==> config.mk <==
export PLATFORM = asap7
export DESIGN_NAME = zion_load_rsp_align_flat
export DESIGN_NICKNAME = d
export VERILOG_FILES = /design/src/rtl/zion_load_rsp_align_pkg.sv /design/src/rtl/zion_load_rsp_align_if.sv /design/src/rtl/zion_load_rsp_align_meta_fifo.sv /design/src/rtl/zion_load_rsp_align.sv /design/src/flat_wrapper.sv
export SDC_FILE = /design/constraint.sdc
export NUM_CORES = 1
export LEC_CHECK = 0
export CAP_MARGIN = 40
export CORE_MARGIN = 1
export CORE_UTILIZATION = 47
export CORNER = TC
export DETAILED_ROUTE_END_ITERATION = 12
export DONT_BUFFER_PORTS = 1
export HOLD_SLACK_MARGIN = 5.0
export PLACE_DENSITY = 0.7
export SLEW_MARGIN = 20
export SYNTH_ARGS = -nofsm -noshare
export SYNTH_HDL_FRONTEND = slang
export SYNTH_SLANG_ARGS = --single-unit
export TNS_END_PERCENT = 5
==> constraint.sdc <==
# times in ps, capacitances in fF
create_clock -name clk -period 870 [get_ports clk]
set_input_delay 0 -clock clk [delete_from_list [all_inputs] [get_ports clk]]
set_output_delay 0 -clock clk [all_outputs]
set_load 2 [all_outputs]
==> src/rtl/zion_load_rsp_align_pkg.sv <==
// zion_load_pkg: access-size enum, per-request metadata struct and lane width helper
package zion_load_pkg;
  typedef enum logic [1:0] {SZ_B, SZ_H, SZ_W, SZ_D} size_e;
  typedef struct packed {
    logic [5:0] offset;
    size_e      size;
    logic       sgn;
  } meta_t;
  function automatic logic [9:0] lane_bits(size_e s);
    return 10'd8 << s;
  endfunction
endpackage

==> src/rtl/zion_load_rsp_align_if.sv <==
// zion_load_rsp_align_if: request, memory, response and result handshakes; slave = aligner, master = environment
interface zion_load_rsp_align_if #(
  parameter int ADDR_WIDTH = 32,
  parameter int DATA_WIDTH = 64,
  parameter int OUT_WIDTH  = 64
);
  logic                  iReqVld, oReqRdy, iReqSigned;
  logic [ADDR_WIDTH-1:0] iReqAddr, oMemAddr;
  logic [1:0]            iReqSize;
  logic                  oMemVld, iMemRdy;
  logic                  iRspVld, oRspRdy;
  logic [DATA_WIDTH-1:0] iRspDat;
  logic                  oVld, iRdy, oErr;
  logic [OUT_WIDTH-1:0]  oDat;
  modport slave (
    input  iReqVld, iReqAddr, iReqSize, iReqSigned, iMemRdy, iRspVld, iRspDat, iRdy,
    output oReqRdy, oMemVld, oMemAddr, oRspRdy, oVld, oDat, oErr
  );
  modport master (
    output iReqVld, iReqAddr, iReqSize, iReqSigned, iMemRdy, iRspVld, iRspDat, iRdy,
    input  oReqRdy, oMemVld, oMemAddr, oRspRdy, oVld, oDat, oErr
  );
endinterface

==> src/rtl/zion_load_rsp_align_meta_fifo.sv <==
// zion_load_meta_fifo: in-order metadata FIFO (push_i/din_i in, pop_i/dout_o out, full_o/empty_o/count_o status)
module zion_load_meta_fifo #(
  parameter int WIDTH = 9,
  parameter int DEPTH = 4
) (
  input  logic                       clk,
  input  logic                       rst,
  input  logic                       push_i,
  input  logic                       pop_i,
  input  logic [WIDTH-1:0]           din_i,
  output logic [WIDTH-1:0]           dout_o,
  output logic                       full_o,
  output logic                       empty_o,
  output logic [$clog2(DEPTH):0]     count_o
);
  localparam int AW = $clog2(DEPTH);
  logic [WIDTH-1:0] mem_q [DEPTH];
  logic [AW-1:0] wr_q, wr_d, rd_q, rd_d;
  logic [AW:0] cnt_q, cnt_d;
  always_comb begin
    wr_d  = wr_q + AW'(push_i);
    rd_d  = rd_q + AW'(pop_i);
    cnt_d = cnt_q + (AW+1)'(push_i) - (AW+1)'(pop_i);
  end
  always_ff @(posedge clk or posedge rst)
    if (rst) begin
      wr_q  <= '0;
      rd_q  <= '0;
      cnt_q <= '0;
    end else begin
      wr_q  <= wr_d;
      rd_q  <= rd_d;
      cnt_q <= cnt_d;
    end
  always_ff @(posedge clk)
    if (push_i) mem_q[wr_q] <= din_i;
  assign dout_o  = mem_q[rd_q];
  assign full_o  = cnt_q == (AW+1)'(DEPTH);
  assign empty_o = cnt_q == '0;
  assign count_o = cnt_q;
endmodule

==> src/rtl/zion_load_rsp_align.sv <==
// zion_load_rsp_align: tracks outstanding loads and aligns/extends returned words (clk, rst, bus slave modport)
module zion_load_rsp_align
  import zion_load_pkg::*;
#(
  parameter int ADDR_WIDTH = 32,
  parameter int DATA_WIDTH = 64,
  parameter int OUT_WIDTH  = 64,
  parameter int DEPTH      = 4
) (
  input logic clk,
  input logic rst,
  zion_load_rsp_align_if.slave bus
);
  localparam int OFFB = $clog2(DATA_WIDTH / 8);
  logic full, empty, push, pop, rsp_acc;
  logic [$clog2(DEPTH):0] count;
  logic [$bits(meta_t)-1:0] head_raw;
  meta_t meta_in, head;
  logic [5:0] aoff;
  logic [OUT_WIDTH-1:0] raw, mask, top, res, dat_q, dat_d;
  logic vld_q, vld_d, err_q, err_d;
  assign bus.oMemVld  = bus.iReqVld & ~full;
  assign bus.oReqRdy  = bus.iMemRdy & ~full;
  assign bus.oMemAddr = {bus.iReqAddr[ADDR_WIDTH-1:OFFB], OFFB'(0)};
  assign push    = bus.iReqVld & bus.iMemRdy & ~full;
  assign bus.oRspRdy = ~vld_q | bus.iRdy;
  assign rsp_acc = bus.iRspVld & bus.oRspRdy;
  assign pop     = rsp_acc & ~empty;
  assign meta_in = '{offset: 6'(bus.iReqAddr[OFFB-1:0]), size: size_e'(bus.iReqSize), sgn: bus.iReqSigned};
  zion_load_meta_fifo #(.WIDTH($bits(meta_t)), .DEPTH(DEPTH)) u_fifo (
    .clk(clk), .rst(rst), .push_i(push), .pop_i(pop), .din_i(meta_in),
    .dout_o(head_raw), .full_o(full), .empty_o(empty), .count_o(count)
  );
  assign head = meta_t'(head_raw);
  // Lane base bit = (offset aligned down to the lane size) * 8; mask's top bit is the lane sign bit
  always_comb begin
    aoff  = (head.offset >> head.size) << head.size;
    raw   = OUT_WIDTH'(bus.iRspDat >> {aoff, 3'b000});
    mask  = ~({OUT_WIDTH{1'b1}} << lane_bits(head.size));
    top   = mask & ~(mask >> 1);
    res   = (raw & mask) | ((head.sgn && |(raw & top)) ? ~mask : '0);
    vld_d = pop ? 1'b1 : (bus.iRdy ? 1'b0 : vld_q);
    dat_d = pop ? res : dat_q;
    err_d = rsp_acc & empty;
  end
  always_ff @(posedge clk or posedge rst)
    if (rst) begin
      vld_q <= 1'b0;
      dat_q <= '0;
      err_q <= 1'b0;
    end else begin
      vld_q <= vld_d;
      dat_q <= dat_d;
      err_q <= err_d;
    end
  assign bus.oVld = vld_q;
  assign bus.oDat = dat_q;
  assign bus.oErr = err_q;
  a_size_legal: assert property (@(posedge clk) disable iff (rst)
    push |-> int'(lane_bits(size_e'(bus.iReqSize))) <= OUT_WIDTH);
endmodule
==> src/flat_wrapper.sv <==
// flat-port wrapper written by rule: the top's interface ports become plain ports
module zion_load_rsp_align_flat import zion_load_pkg::*;
#(
  parameter int ADDR_WIDTH = 32,
  parameter int DATA_WIDTH = 64,
  parameter int OUT_WIDTH  = 64,
  parameter int DEPTH      = 4
)
  (clk, rst, bus_iReqVld, bus_iReqAddr, bus_iReqSize, bus_iReqSigned, bus_iMemRdy, bus_iRspVld, bus_iRspDat, bus_iRdy, bus_oReqRdy, bus_oMemVld, bus_oMemAddr, bus_oRspRdy, bus_oVld, bus_oDat, bus_oErr);
  zion_load_rsp_align_if #(.ADDR_WIDTH(ADDR_WIDTH), .DATA_WIDTH(DATA_WIDTH), .OUT_WIDTH(OUT_WIDTH)) bus_i ();
  input logic clk;
  input logic rst;
  input wire logic [$bits(bus_i.iReqVld)-1:0] bus_iReqVld;
  input wire logic [$bits(bus_i.iReqAddr)-1:0] bus_iReqAddr;
  input wire logic [$bits(bus_i.iReqSize)-1:0] bus_iReqSize;
  input wire logic [$bits(bus_i.iReqSigned)-1:0] bus_iReqSigned;
  input wire logic [$bits(bus_i.iMemRdy)-1:0] bus_iMemRdy;
  input wire logic [$bits(bus_i.iRspVld)-1:0] bus_iRspVld;
  input wire logic [$bits(bus_i.iRspDat)-1:0] bus_iRspDat;
  input wire logic [$bits(bus_i.iRdy)-1:0] bus_iRdy;
  output wire logic [$bits(bus_i.oReqRdy)-1:0] bus_oReqRdy;
  output wire logic [$bits(bus_i.oMemVld)-1:0] bus_oMemVld;
  output wire logic [$bits(bus_i.oMemAddr)-1:0] bus_oMemAddr;
  output wire logic [$bits(bus_i.oRspRdy)-1:0] bus_oRspRdy;
  output wire logic [$bits(bus_i.oVld)-1:0] bus_oVld;
  output wire logic [$bits(bus_i.oDat)-1:0] bus_oDat;
  output wire logic [$bits(bus_i.oErr)-1:0] bus_oErr;
  assign bus_i.iReqVld = bus_iReqVld;
  assign bus_i.iReqAddr = bus_iReqAddr;
  assign bus_i.iReqSize = bus_iReqSize;
  assign bus_i.iReqSigned = bus_iReqSigned;
  assign bus_i.iMemRdy = bus_iMemRdy;
  assign bus_i.iRspVld = bus_iRspVld;
  assign bus_i.iRspDat = bus_iRspDat;
  assign bus_i.iRdy = bus_iRdy;
  assign bus_oReqRdy = bus_i.oReqRdy;
  assign bus_oMemVld = bus_i.oMemVld;
  assign bus_oMemAddr = bus_i.oMemAddr;
  assign bus_oRspRdy = bus_i.oRspRdy;
  assign bus_oVld = bus_i.oVld;
  assign bus_oDat = bus_i.oDat;
  assign bus_oErr = bus_i.oErr;
  zion_load_rsp_align #(.ADDR_WIDTH(ADDR_WIDTH), .DATA_WIDTH(DATA_WIDTH), .OUT_WIDTH(OUT_WIDTH), .DEPTH(DEPTH)) u_core (.clk(clk), .rst(rst), .bus(bus_i));
endmodule
# After elaboration in Yosys (flattened, before gate mapping)
# Memory sizes are Yosys's and may differ from the RTL's.
# Cells that the tools add are included.
# totals
mem_bits_rw	24
elab_cells	44
mem_count	1
regBits	73
# memory_table
memory	depth	width	rd	rd_clocked_by_memory_dff	wr	line	source
u_core.u_fifo.mem_q	4	6	1	0	1	zion_load_rsp_align_meta_fifo.sv:17	logic [WIDTH-1:0] mem_q [DEPTH];
# op_classes
shift	5
mux	5
add_sub_neg	4
n_bitwise	18
eq_ne	1
reduce_logical	4
# op_table
operator	n
$and A64 B64 Y64	3
$not A64 Y64	2
$mux W64	1
$not A63 Y64	1
$or A64 B64 Y64	1
$reduce_or A64 Y1	1
$shl A64 B10 Y64 const A	1
$shr A64 B9 Y64	1
$shl A4 B2 Y10 const A	1
$and A1 B1 Y1	7
$shl A6 B2 Y6	1
$shr A6 B2 Y6	1
$add A2 B1 Y2	2
$mux W1	4
$add A3 B1 Y3	1
$eq A3 B3 Y1 const B	1
$logic_not A3 Y1	1
$not A1 Y1	3
$sub A3 B1 Y3	1
$reduce_bool A2 Y1	1
$logic_and A1 B1 Y1	1
$or A1 B1 Y1	1

# Depth between registers and ports, before layout
# Gate-level depths: netlist of run 1.
# An unclocked memory read counts as a cell.
# logic_depth
depth_word	11
mapped_depth	12
mapped_depth_nobuf	8

# Cells and area by module
# A second synthesis of run 1 with hierarchy kept.
# hier_totals
cells_unflattened	931
area_unflattened_um2	112.135
# modules_own_cells
mod	area_each_um2	instances	cells_each	seq_area_each_um2
zion_load_rsp_align	82.377	1	698	25.019
zion_load_meta_fifo	29.758	1	233	13.151

# Worst setup path before layout of run 1
# Ideal clock, no wire load.
# synth_path
path_type	reg-to-reg
start	register u_core.u_fifo.rd_q[0]
end	register u_core.dat_q[32], in the netlist u_core.bus.oDat[32]
arrival_time_ps	390.9
slack_ps	460.1
required_time_ps	851.0
path_stages_with_launch	13
n_path_buf	4
path_cell_list	DFFASRHQNx1 BUFx6f BUFx6f AND2x2 AOI211x1 AOI211x1 BUFx6f AND4x1 OR5x1 AO21x2 AND3x4 BUFx6f OA31x2
# synth_between
elab_chain_cells	11
word_cells_on_any_way	16
classes_between	shift (5); mux (1); bitwise (7); reduce/logical (2); memory (1)
# synth_lines
element	line	source
from (decl)	zion_load_rsp_align_meta_fifo.sv:18	logic [AW-1:0] wr_q, wr_d, rd_q, rd_d;
from (signal assigned)	zion_load_rsp_align_meta_fifo.sv:32	rd_q <= rd_d;
$mem_v2 Z4 W6 *	-	
$shl A4 B2 Y10	zion_load_rsp_align_pkg.sv:10	return 10'd8 << s;
$shl A64 B10 Y64	zion_load_rsp_align.sv:39	mask = ~({OUT_WIDTH{1'b1}} << lane_bits(head.size));
$not A64 Y64	zion_load_rsp_align.sv:39	
$not A63 Y64	zion_load_rsp_align.sv:40	top = mask & ~(mask >> 1);
$and A64 B64 Y64	zion_load_rsp_align.sv:40	
$and A64 B64 Y64	zion_load_rsp_align.sv:41	res = (raw & mask) | ((head.sgn && |(raw & top)) ? ~mask : '0);
$reduce_or A64 Y1	zion_load_rsp_align.sv:41	
$logic_and A1 B1 Y1	zion_load_rsp_align.sv:41	
$mux W64	zion_load_rsp_align.sv:41	
$or A64 B64 Y64 *	zion_load_rsp_align.sv:41	
to (signal assigned)	zion_load_rsp_align.sv:53	dat_q <= dat_d;
to (decl)	zion_load_rsp_align.sv:20	logic [OUT_WIDTH-1:0] raw, mask, top, res, dat_q, dat_d;
# Every way passes the cells marked *; elsewhere a longest branch is shown, timed or not.
# A chain may end at the register's enable or synchronous reset.

# Final worst setup path of run 1
# layout_path
start	register u_core.u_fifo.rd_q[0]
end	register u_core.dat_q[61], in the netlist u_core.bus.oDat[61]
# Same word-level chain as after synthesis.

==> results of run 1 <==
[kinds of logic after synthesis]
family / after synthesis
buffers and inverters: 181
DFF: 97
xor gates and xnor gates: 7
other: 2
AOI/OAI and AO/OA: 250
and+or+nand+nor: 274
[metrics by stage]
step	hold slack, ps	area [sq um]	std cells	worst slack [ps]
floorplan	2.53	108	885	460
global placement	0.0412	103	900	222
detailed placement	-2.24	105	905	220
CTS	5.07	119	1101	197
global route	5.92	120	1106	164
finish	9.17	120	1106	179
[per-layer routing]
| metal | GRT usage | vias to the layer above | share of wire | wire, microns |
|---|---|---|---|---|
| M7 | 0 | - | 0 | 0 |
| M6 | 0 | 0 | 0 | 0 |
| M5 | 0.0399 | 0 | 0.056 | 156 |
| M4 | 0.0460 | 155 | 0.14 | 387 |
| M3 | 0.231 | 744 | 0.48 | 1350 |
| M2 | 0.249 | 4541 | 0.33 | 917 |
| M1 | - | 3101 | - | - |
[timing repair]
action,CTS,global route
hold buffers,180,5
hold endpoints to repair,199,5
setup buffers,0,0
[synth_stat cells (all sizes together)]
library cell | n | area share
AO22 | 7 | 0.0088
OA31 | 41 | 0.086
OR3 | 57 | 0.048
AO211 | 8 | 0.018
BUF | 100 | 0.077
AO21 | 64 | 0.054
AOI211 | 4 | 0.0067
OR4 | 2 | 0.0020
INV | 81 | 0.035
OAI21 | 1 | 0.0011
OA21 | 56 | 0.055
DFFHQN | 24 | 0.067
AND3 | 85 | 0.072
OR5 | 2 | 0.0022
AND2 | 29 | 0.024
AO31 | 2 | 0.0045
OA211 | 42 | 0.047
XNOR2 | 7 | 0.011
OR2 | 5 | 0.0042
AO221 | 1 | 0.0014
TIEHI | 1 | 0.00042
NAND2 | 58 | 0.049
OA22 | 8 | 0.011
DFFASRHQN | 73 | 0.27
NOR2 | 28 | 0.023
AOI21 | 2 | 0.0022
TIELO | 1 | 0.00042
AO32 | 14 | 0.016
AND4 | 8 | 0.0078
[worst register-to-register path: stages (launching register included)]
cell	delay [ps]
DFFASRHQNx1	126
INVx3	46
AO211x2	37
NAND2x1	97
AO21x1	123
AO221x1	82
AND3x4	72
OA31x2	76
BUFx2	19
[sequential cells by signal, summed over array words and instances (netlist names)]
| name | flops |
|---|---|
| u_core.bus.oVld | 1 |
| u_core.u_fifo.mem_q | 24 |
| u_core.bus.oErr | 1 |
| u_core.u_fifo.wr_q | 2 |
| u_core.u_fifo.rd_q | 2 |
| u_core.u_fifo.count_o | 3 |
| u_core.bus.oDat | 64 |
[worst min path at each step]
| stage | start | to | slack [ps] | depth (start not counted) |
|---|---|---|---|---|
| global placement | bus_iReqAddr[16] | bus_oMemAddr[16] | 0.04 | 0 |
| detailed placement | rst | u_core.bus.oDat[26] | -2 | 2 |
| floorplan | bus_iRspVld | u_core.bus.oErr | 3 | 1 |
| CTS | bus_iRspDat[5] | u_core.bus.oDat[5] | 5 | 4 |
| global route | bus_iRspDat[62] | u_core.bus.oDat[22] | 6 | 5 |
| finish | bus_iRspDat[58] | u_core.bus.oDat[18] | 9 | 5 |
[area by class of cell]
cell class                 count  area [sq um]
clock buffer                  10          1.04
clock inverter                 6         0.802
fill                        1166          96.7
inverter                      81          3.65
multi-input combinational    531          57.9
sequential                    97          34.7
tap                          108          3.15
tie                           76          3.32
timing repair buffer         197          15.4
==> results by group, run 1 <==
Yosys
  – Largest family of logic cells by synthesized area: compound AO/OA/AOI/OAI gates
  – Post-synthesis compound-gate area fraction: 0.311
  – Mean area per synthesized cell: 0.129 sq um
  – Number of synthesized register bits: 97
  – Synthesized area: ~100 sq um
  – Unique masters post-synth: 35
  – Seq/Total Area, Yosys: 0.332
  – Synth warnings: 1
  – Area share of fa/ha/maj cells after synthesis: 0
  – XOR/XNOR Fraction of Synth Area: 0.0108
  – Syn Inst Count: between 800 and 900
  – Simple-gate area share of the yosys netlist: 0.233

Setup path
  – Internal reg-to-reg setup slack: approximately 180 ps
  – Worst-path maximum fanout: about 40
  – CP peak stage delay: about 130 ps
  – CP Depth: 8
  – CP Cell Sequence: INVx3 > AO211x2 > NAND2x1 > AO21x1 > AO221x1 > AND3x4 > OA31x2 > BUFx2
  – Worst setup path endpoint: u_core.bus.oDat[61]
  – Buffer and inverter count on the worst path: 2
  – Crit end category: flip-flop
  – Crit path from: u_core.u_fifo.rd_q[0]
  – Critical path's top delay family: compound AO/OA/AOI/OAI gates
  – Crit path launch type: flip-flop
  – CP Data Arrival Time: around 750 ps
  – Worst path required time: roughly 900 ps
  – Slowest-stage cell, CP: DFFASRHQNx1
  – RR Startpoint: u_core.u_fifo.rd_q[0]
  – FF-to-FF path depth: 8
  – Capture point of the worst reg-to-reg path: u_core.bus.oDat[61]
  – Critical path class: flip-flop to flip-flop

Die
  – Core area: between 200 and 250 sq um
  – Row cnt: 54
  – Initial Utilization: 0.482
  – Die ar.: 285 sq um
  – I/O pin count: between 200 and 250
  – Die W: ~17 microns
  – Die Ht: roughly 17 microns

Detailed routing
  – DRT iter0 DRCs: 265
  – DR pass1 iterations: 4
  – Wire per inst: 2.54 microns
  – Vias: 8541
  – Antenna Nets Post-Route: 0
  – Final WL: ~2800 microns
  – Drc violations: 0
  – Vias per cell: between 7 and 8

Clock network
  – CTS Buffer Depth: 2
  – CTS Sinks: 97
  – Worst-skew pair later-pin latency: a little under 70 ps
  – Clk slew on worst S/H paths: between 30 and 40 ps
  – H-Tree Level Count: 3
  – CTS resizes: 0
  – TritonCTS clock tree: done
  – Clock root cell: BUFx4
  – CTS buffer count: 9

GRT
  – Total gr overflow: 0
  – First-pass GRT wire length: between 4000 and 5000 microns
  – Total GRT Usage: 0.116
  – Vias in the first global route: about 7600
  – Largest net degree at the start of global routing: 61

STA
  – Clk_skew: around 5.5 ps
  – Tmin final: approximately 690 ps
  – Max-slew headroom: 0.315
  – Period utilisation layout: 0.794
  – Final Hold Vio Count: 0
  – Setup TNS: 0 ps
  – Slew @ Worst Pin: between 200 and 250 ps
  – Final Setup Violations: 0
  – Fin. max-slew vios: 0
  – Highest Clock Rate: 1450 MHz
  – Unrepaired setup endpoints after global routing: no

Placed design
  – Placer Congestion: a little under 0.6
  – PortBufs: 0
  – Post-DP HPWL: between 1500 and 2000 microns

Min path
  – Hold Crit Class: input port to flip-flop

Layout
  – Antenna Diode Count: 0
  – Share of cells above drive strength 1: 0.418
  – Layout Utilization: 0.554
  – Commonest non-fill, non-tap cell in the layout: BUFx2
  – Most frequent cells in the layout: 185 x BUFx2, 84 x AND3x1, 78 x INVx1
  – Layout Nets: 1098
  – Area grow syn2layout: 14.9%

Status
  – Outcome: complete, no violations

Run
  – MaxCap Viol Count: 0
Power of run 1 is not shown: default switching activity piles up to over one toggle a cycle in this logic, so the estimate is an artifact.
==> run 2: changes to the inputs <==
Settings changed: PLACE_DENSITY 0.7 to 0.73.
Clock period 870 ps to 620 ps, I/O delays scaled along.
==> run 2 against run 1 <==
  * Setup slack got worse by 130 ps
  * Sequential share of layout area decreased by 0.098 points
  * Cell count increased by 0.36%
  * Critical path depth increased by 2
  * First-iteration DRC count increased by 7.9%
  * Core utilization increased by 0.19 points
  * Worst hold slack got worse by 2.1 ps
  * Critical endpoint unchanged
  * Largest cell class unchanged
==> results by group, run 2 (same netlist as run 1, synthesis figures left out) <==
Setup path
  – Worst path required time: about 670 ps
  – Critical path class: flip-flop to flip-flop
  – Crit path launch type: flip-flop
  – Crit end category: flip-flop
  – Slowest-stage cell, CP: DFFASRHQNx1
  – CP Data Arrival Time: ~630 ps
  – CP peak stage delay: 93 ps
  – CP Cell Sequence: BUFx3 > AND2x2 > AOI211x1 > AO211x2 > OA211x2 > OR4x1 > AO221x1 > AND3x4 > OA31x2 > BUFx2
  – Worst-path maximum fanout: 41

Placed design
  – PortBufs: 0
  – Placer Congestion: 0.593
  – Post-DP HPWL: between 1500 and 2000 microns

Layout
  – Most frequent cells in the layout: 182 x BUFx2, 84 x AND3x1, 78 x INVx1
  – Area grow syn2layout: 15.3%
  – Layout Nets: ~1100
  – Share of cells above drive strength 1: 0.420
  – Largest register FFs: 64
  – Antenna Diode Count: 0
  – Fillers: between 1000 and 1500
  – Commonest non-fill, non-tap cell in the layout: BUFx2

Min path
  – Hold Crit Class: input port to asynchronous set/reset pin

Detailed routing
  – Vias: between 8000 and 9000
  – Wire per inst: roughly 2.6 microns
  – Vias per cell: ~7.8
  – DR pass1 iterations: 4
  – Drc violations: 0
  – Wl on M2: approximately 900 microns
  – Antenna Nets Post-Route: 0
  – DRT iter0 DRCs: 286
  – M4 Wirelength: 425 microns
  – Final WL: ~2800 microns
  – Detail Route M3 WL: 1330 microns

Clock network
  – Clock root cell: BUFx4
  – CTS Sinks: 97
  – H-Tree Level Count: 3
  – TritonCTS clock tree: done
  – CTS buffer count: 9
  – Post-CTS Setup Repair Bufs: 0
  – CTS Buffer Depth: 2
  – CTS resizes: 0
  – Worst-skew pair later-pin latency: 70 ps
  – Clk slew on worst S/H paths: 31 ps

STA
  – Fin. max-slew vios: 0
  – Clk_skew: around 7 ps
  – Final Hold Vio Count: 0
  – Slew @ Worst Pin: 175 ps
  – Final Hold Slack: about 7.1 ps
  – Setup TNS: 0 ps
  – Highest Clock Rate: around 1700 MHz
  – Unrepaired setup endpoints after global routing: no
  – Max-slew headroom: 0.454
  – Tmin final: about 570 ps
  – Final Setup Violations: 0
  – Period utilisation layout: 0.925

Die
  – Initial Utilization: 0.482
  – Die ar.: 285 sq um
  – Row cnt: 54
  – Core area: about 220 sq um
  – I/O pin count: between 200 and 250
  – Die Ht: roughly 17 microns
  – Die W: about 17 microns

GRT
  – First-pass GRT wire length: 4190 microns
  – Vias in the first global route: roughly 7600
  – Largest net degree at the start of global routing: 54
  – Total gr overflow: 0
  – Total GRT Usage: 0.117

Run
  – MaxCap Viol Count: 0

Status
  – Outcome: complete, no violations
-- run 2: cell count changes in the layout (fill, tap and decap cells not counted), moves of 2 or more --
cell / before / now
BUFx3: 7 / 13
BUFx2: 185 / 182
INVx5: 2 / 5
INVx4: 3 / 1
-- run 2: through the flow --
stage	setup WS (ps)	area (sq um)	util	std cells
floorplan	210	108	-	885
detailed placement	79.6	105	0.485	912
global placement	85.1	104	0.482	909
CTS	56.3	120	0.555	1109
finish	46.6	120	0.555	1110
global route	31.5	120	0.555	1110
-- run 2: final cells by class --
class	instances	area, sq um	area share
Inverter	81	3.65	0.0303
Clock buffer	10	1.09	0.00909
Multi-Input combinational cell	531	57.9	0.481
Tap cell	108	3.15	0.0262
Sequential cell	97	34.7	0.288
Timing Repair Buffer	201	15.7	0.130
Tie cell	76	3.32	0.0276
Clock inverter	6	0.816	0.00679
-- run 2: critical path: cells and delay by family (launching register included) --
kind            cells  cell delay, ps
flops               1              93
buf+inv             2              62
simple gates        3             122
compound gates      5             257
-- run 2: repair_timing --
action                                  in CTS  in global routing
hold endpoints to repair                   199                  1
endpoints found under the setup margin       0                  0
hold buffers                               181                  1
-- run 2: final timing paths --
path | startpoint | endpoint | slack, ps | cells past startpoint
max in group asynchronous | rst | u_core.u_fifo.rd_q[1] | 546 | 8
hold / removal | rst | u_core.bus.oDat[31] | 7 | 7
min in group clk | bus_iRspDat[43] | u_core.bus.oDat[11] | 9 | 4
setup / recovery | u_core.u_fifo.rd_q[0] | u_core.bus.oDat[61] | 47 | 10
setup reg to reg | u_core.u_fifo.rd_q[0] | u_core.bus.oDat[61] | 47 | 10
hold reg to reg | u_core.bus.oDat[16] | u_core.bus.oDat[16] | 69 | 2
-- run 2: routing by layer --
metal,vias up,share of wire,track usage
M7,-,0,0
M6,0,0,0
M5,0,0.069,0.0483
M4,193,0.15,0.0505
M3,853,0.47,0.227
M2,4556,0.31,0.250
M1,3109,-,-
Power of run 2 is left out for the same reason.
==> run 3: changes to the inputs <==
Settings changed: PLACE_DENSITY 0.73 to 0.63.
==> run 3 against run 2 <==
  * Cell area decreased by 0.19%
  * Register-to-register slack got worse by 16 ps
  * Die area unchanged
  * Sequential share of layout area increased by 0.056 points
  * Sequential cell count unchanged
  * Critical path type unchanged
  * Highest routed layer unchanged
  * Cell count about the same
==> results by group, run 3 (same netlist as run 1, synthesis figures left out) <==
Detailed routing
  – Drc violations: 0
  – Antenna Nets Post-Route: 0
  – Wire per inst: 2.59 microns
  – Final WL: ~2900 microns
  – Vias: about 8600
  – Vias per cell: between 7 and 8
  – DRT iter0 DRCs: 277
  – DR pass1 iterations: 5

STA
  – Highest Clock Rate: about 1700 MHz
  – Tmin final: 589 ps
  – Unrepaired setup endpoints after global routing: no
  – Clk_skew: 5.91 ps
  – Final Setup Violations: 0
  – Fin. max-slew vios: 0
  – Slew @ Worst Pin: 153 ps
  – Setup TNS: 0 ps
  – Max-slew headroom: 0.520
  – Final Hold Vio Count: 0
  – Period utilisation layout: 0.950

Layout
  – Layout Utilization: 0.554
  – Most frequent cells in the layout: 182 x BUFx2, 84 x AND3x1, 78 x INVx1
  – Antenna Diode Count: 0
  – Finished Cell Area: 120 sq um
  – Largest register FFs: between 60 and 70
  – Layout Nets: roughly 1100
  – Area grow syn2layout: 15.1%
  – Fillers: 1181
  – Commonest non-fill, non-tap cell in the layout: BUFx2
  – Share of cells above drive strength 1: 0.420

Setup path
  – CP Cell Sequence: INVx5 > OA211x2 > AOI211x1 > BUFx3 > AND4x1 > OR4x1 > AO221x1 > AND3x4 > OA31x2 > BUFx2
  – CP Data Arrival Time: between 600 and 700 ps
  – Critical path class: flip-flop to flip-flop
  – Worst path required time: about 670 ps
  – Crit path launch type: flip-flop
  – CP peak stage delay: between 100 and 150 ps
  – Worst-path maximum fanout: between 40 and 50
  – Crit end category: flip-flop
  – Slowest-stage cell, CP: DFFASRHQNx1

Placed design
  – PortBufs: 0
  – Placer Congestion: a little over 0.6
  – Post-DP HPWL: approximately 2000 microns
  – Placed cell area: approximately 100 sq um

Status
  – Outcome: complete, no violations

Die
  – Die ar.: 285 sq um
  – Core area: 217 sq um
  – I/O pin count: 206
  – Row cnt: between 50 and 60
  – Initial Utilization: 0.482
  – Die Ht: 16.9 microns
  – Die W: approximately 17 microns

Clock network
  – CTS Hold Bufs: ~180
  – H-Tree Level Count: 3
  – TritonCTS clock tree: done
  – Post-CTS Setup Repair Bufs: 0
  – CTS Buffer Depth: 2
  – CTS buffer count: 9
  – Worst-skew pair later-pin latency: ~69 ps
  – CTS Sinks: 97
  – Clock root cell: BUFx4
  – Clk slew on worst S/H paths: approximately 33 ps
  – CTS resizes: 0

GRT
  – First-pass GRT wire length: 4260 microns
  – Vias in the first global route: 7880
  – Total GRT Usage: 0.119
  – Total gr overflow: 0
  – Largest net degree at the start of global routing: 70

Min path
  – Hold Crit Class: input port to flip-flop

Run
  – MaxCap Viol Count: 0
-- run 3: changes by cell type in the layout (fill, tap and decap cells not counted) --
cell,previous run,this run
BUFx8,1,0
INVx3,1,3
INVx5,5,3
CKINVDCx5p33,1,0
CKINVDCx8,0,1
-- run 3: worst paths after layout --
kind	from	to	slack, ps	depth (start not counted)
min reg2reg	u_core.bus.oDat[16]	u_core.bus.oDat[16]	68	2
min in group asynchronous	rst	u_core.bus.oDat[25]	18	7
min	bus_iRspDat[63]	u_core.bus.oDat[63]	8	5
max in group asynchronous	rst	u_core.u_fifo.rd_q[0]	529	8
max	u_core.u_fifo.rd_q[1]	u_core.bus.oDat[55]	31	10
max reg2reg	u_core.u_fifo.rd_q[1]	u_core.bus.oDat[55]	31	10
-- run 3: stage by stage --
stage | instances | hold slack [ps] | setup slack (ps)
global route | 1109 | 5.61 | 15.3
CTS | 1109 | 5.37 | 46.8
finish | 1109 | 7.94 | 30.9
floorplan | 885 | 2.53 | 210
detailed placement | 911 | 0.0412 | 68.4
global placement | 908 | 0.0412 | 81.1
-- run 3: routing by layer --
layer / share of wire / track usage / vias up / wire length (microns)
M1: - / - / 3107 / -
M2: 0.34 / 0.264 / 4569 / 985
M3: 0.46 / 0.231 / 771 / 1330
M4: 0.14 / 0.0501 / 142 / 406
M5: 0.052 / 0.0397 / 0 / 151
M6: 0 / 0 / 0 / 0
M7: 0 / 0 / - / 0
-- run 3: cell type report --
| cell class | count | area (sq um) | share of cell area |
|---|---|---|---|
| tap | 108 | 3.15 | 0.0262 |
| multi-input combinational | 531 | 57.9 | 0.482 |
| timing repair buffer | 200 | 15.5 | 0.129 |
| clock inverter | 6 | 0.758 | 0.00632 |
| tie | 76 | 3.32 | 0.0277 |
| clock buffer | 10 | 1.12 | 0.00935 |
| sequential | 97 | 34.7 | 0.289 |
| inverter | 81 | 3.65 | 0.0304 |
-- run 3: worst max-delay path: cells and delay by family (launching register included) --
family / cells / cell delay, ps
AOI/OAI and AO/OA: 4 / 201
buffers and inverters: 3 / 105
DFF: 1 / 103
and+or+nand+nor: 3 / 135
Power of run 3 is left out for the same reason.
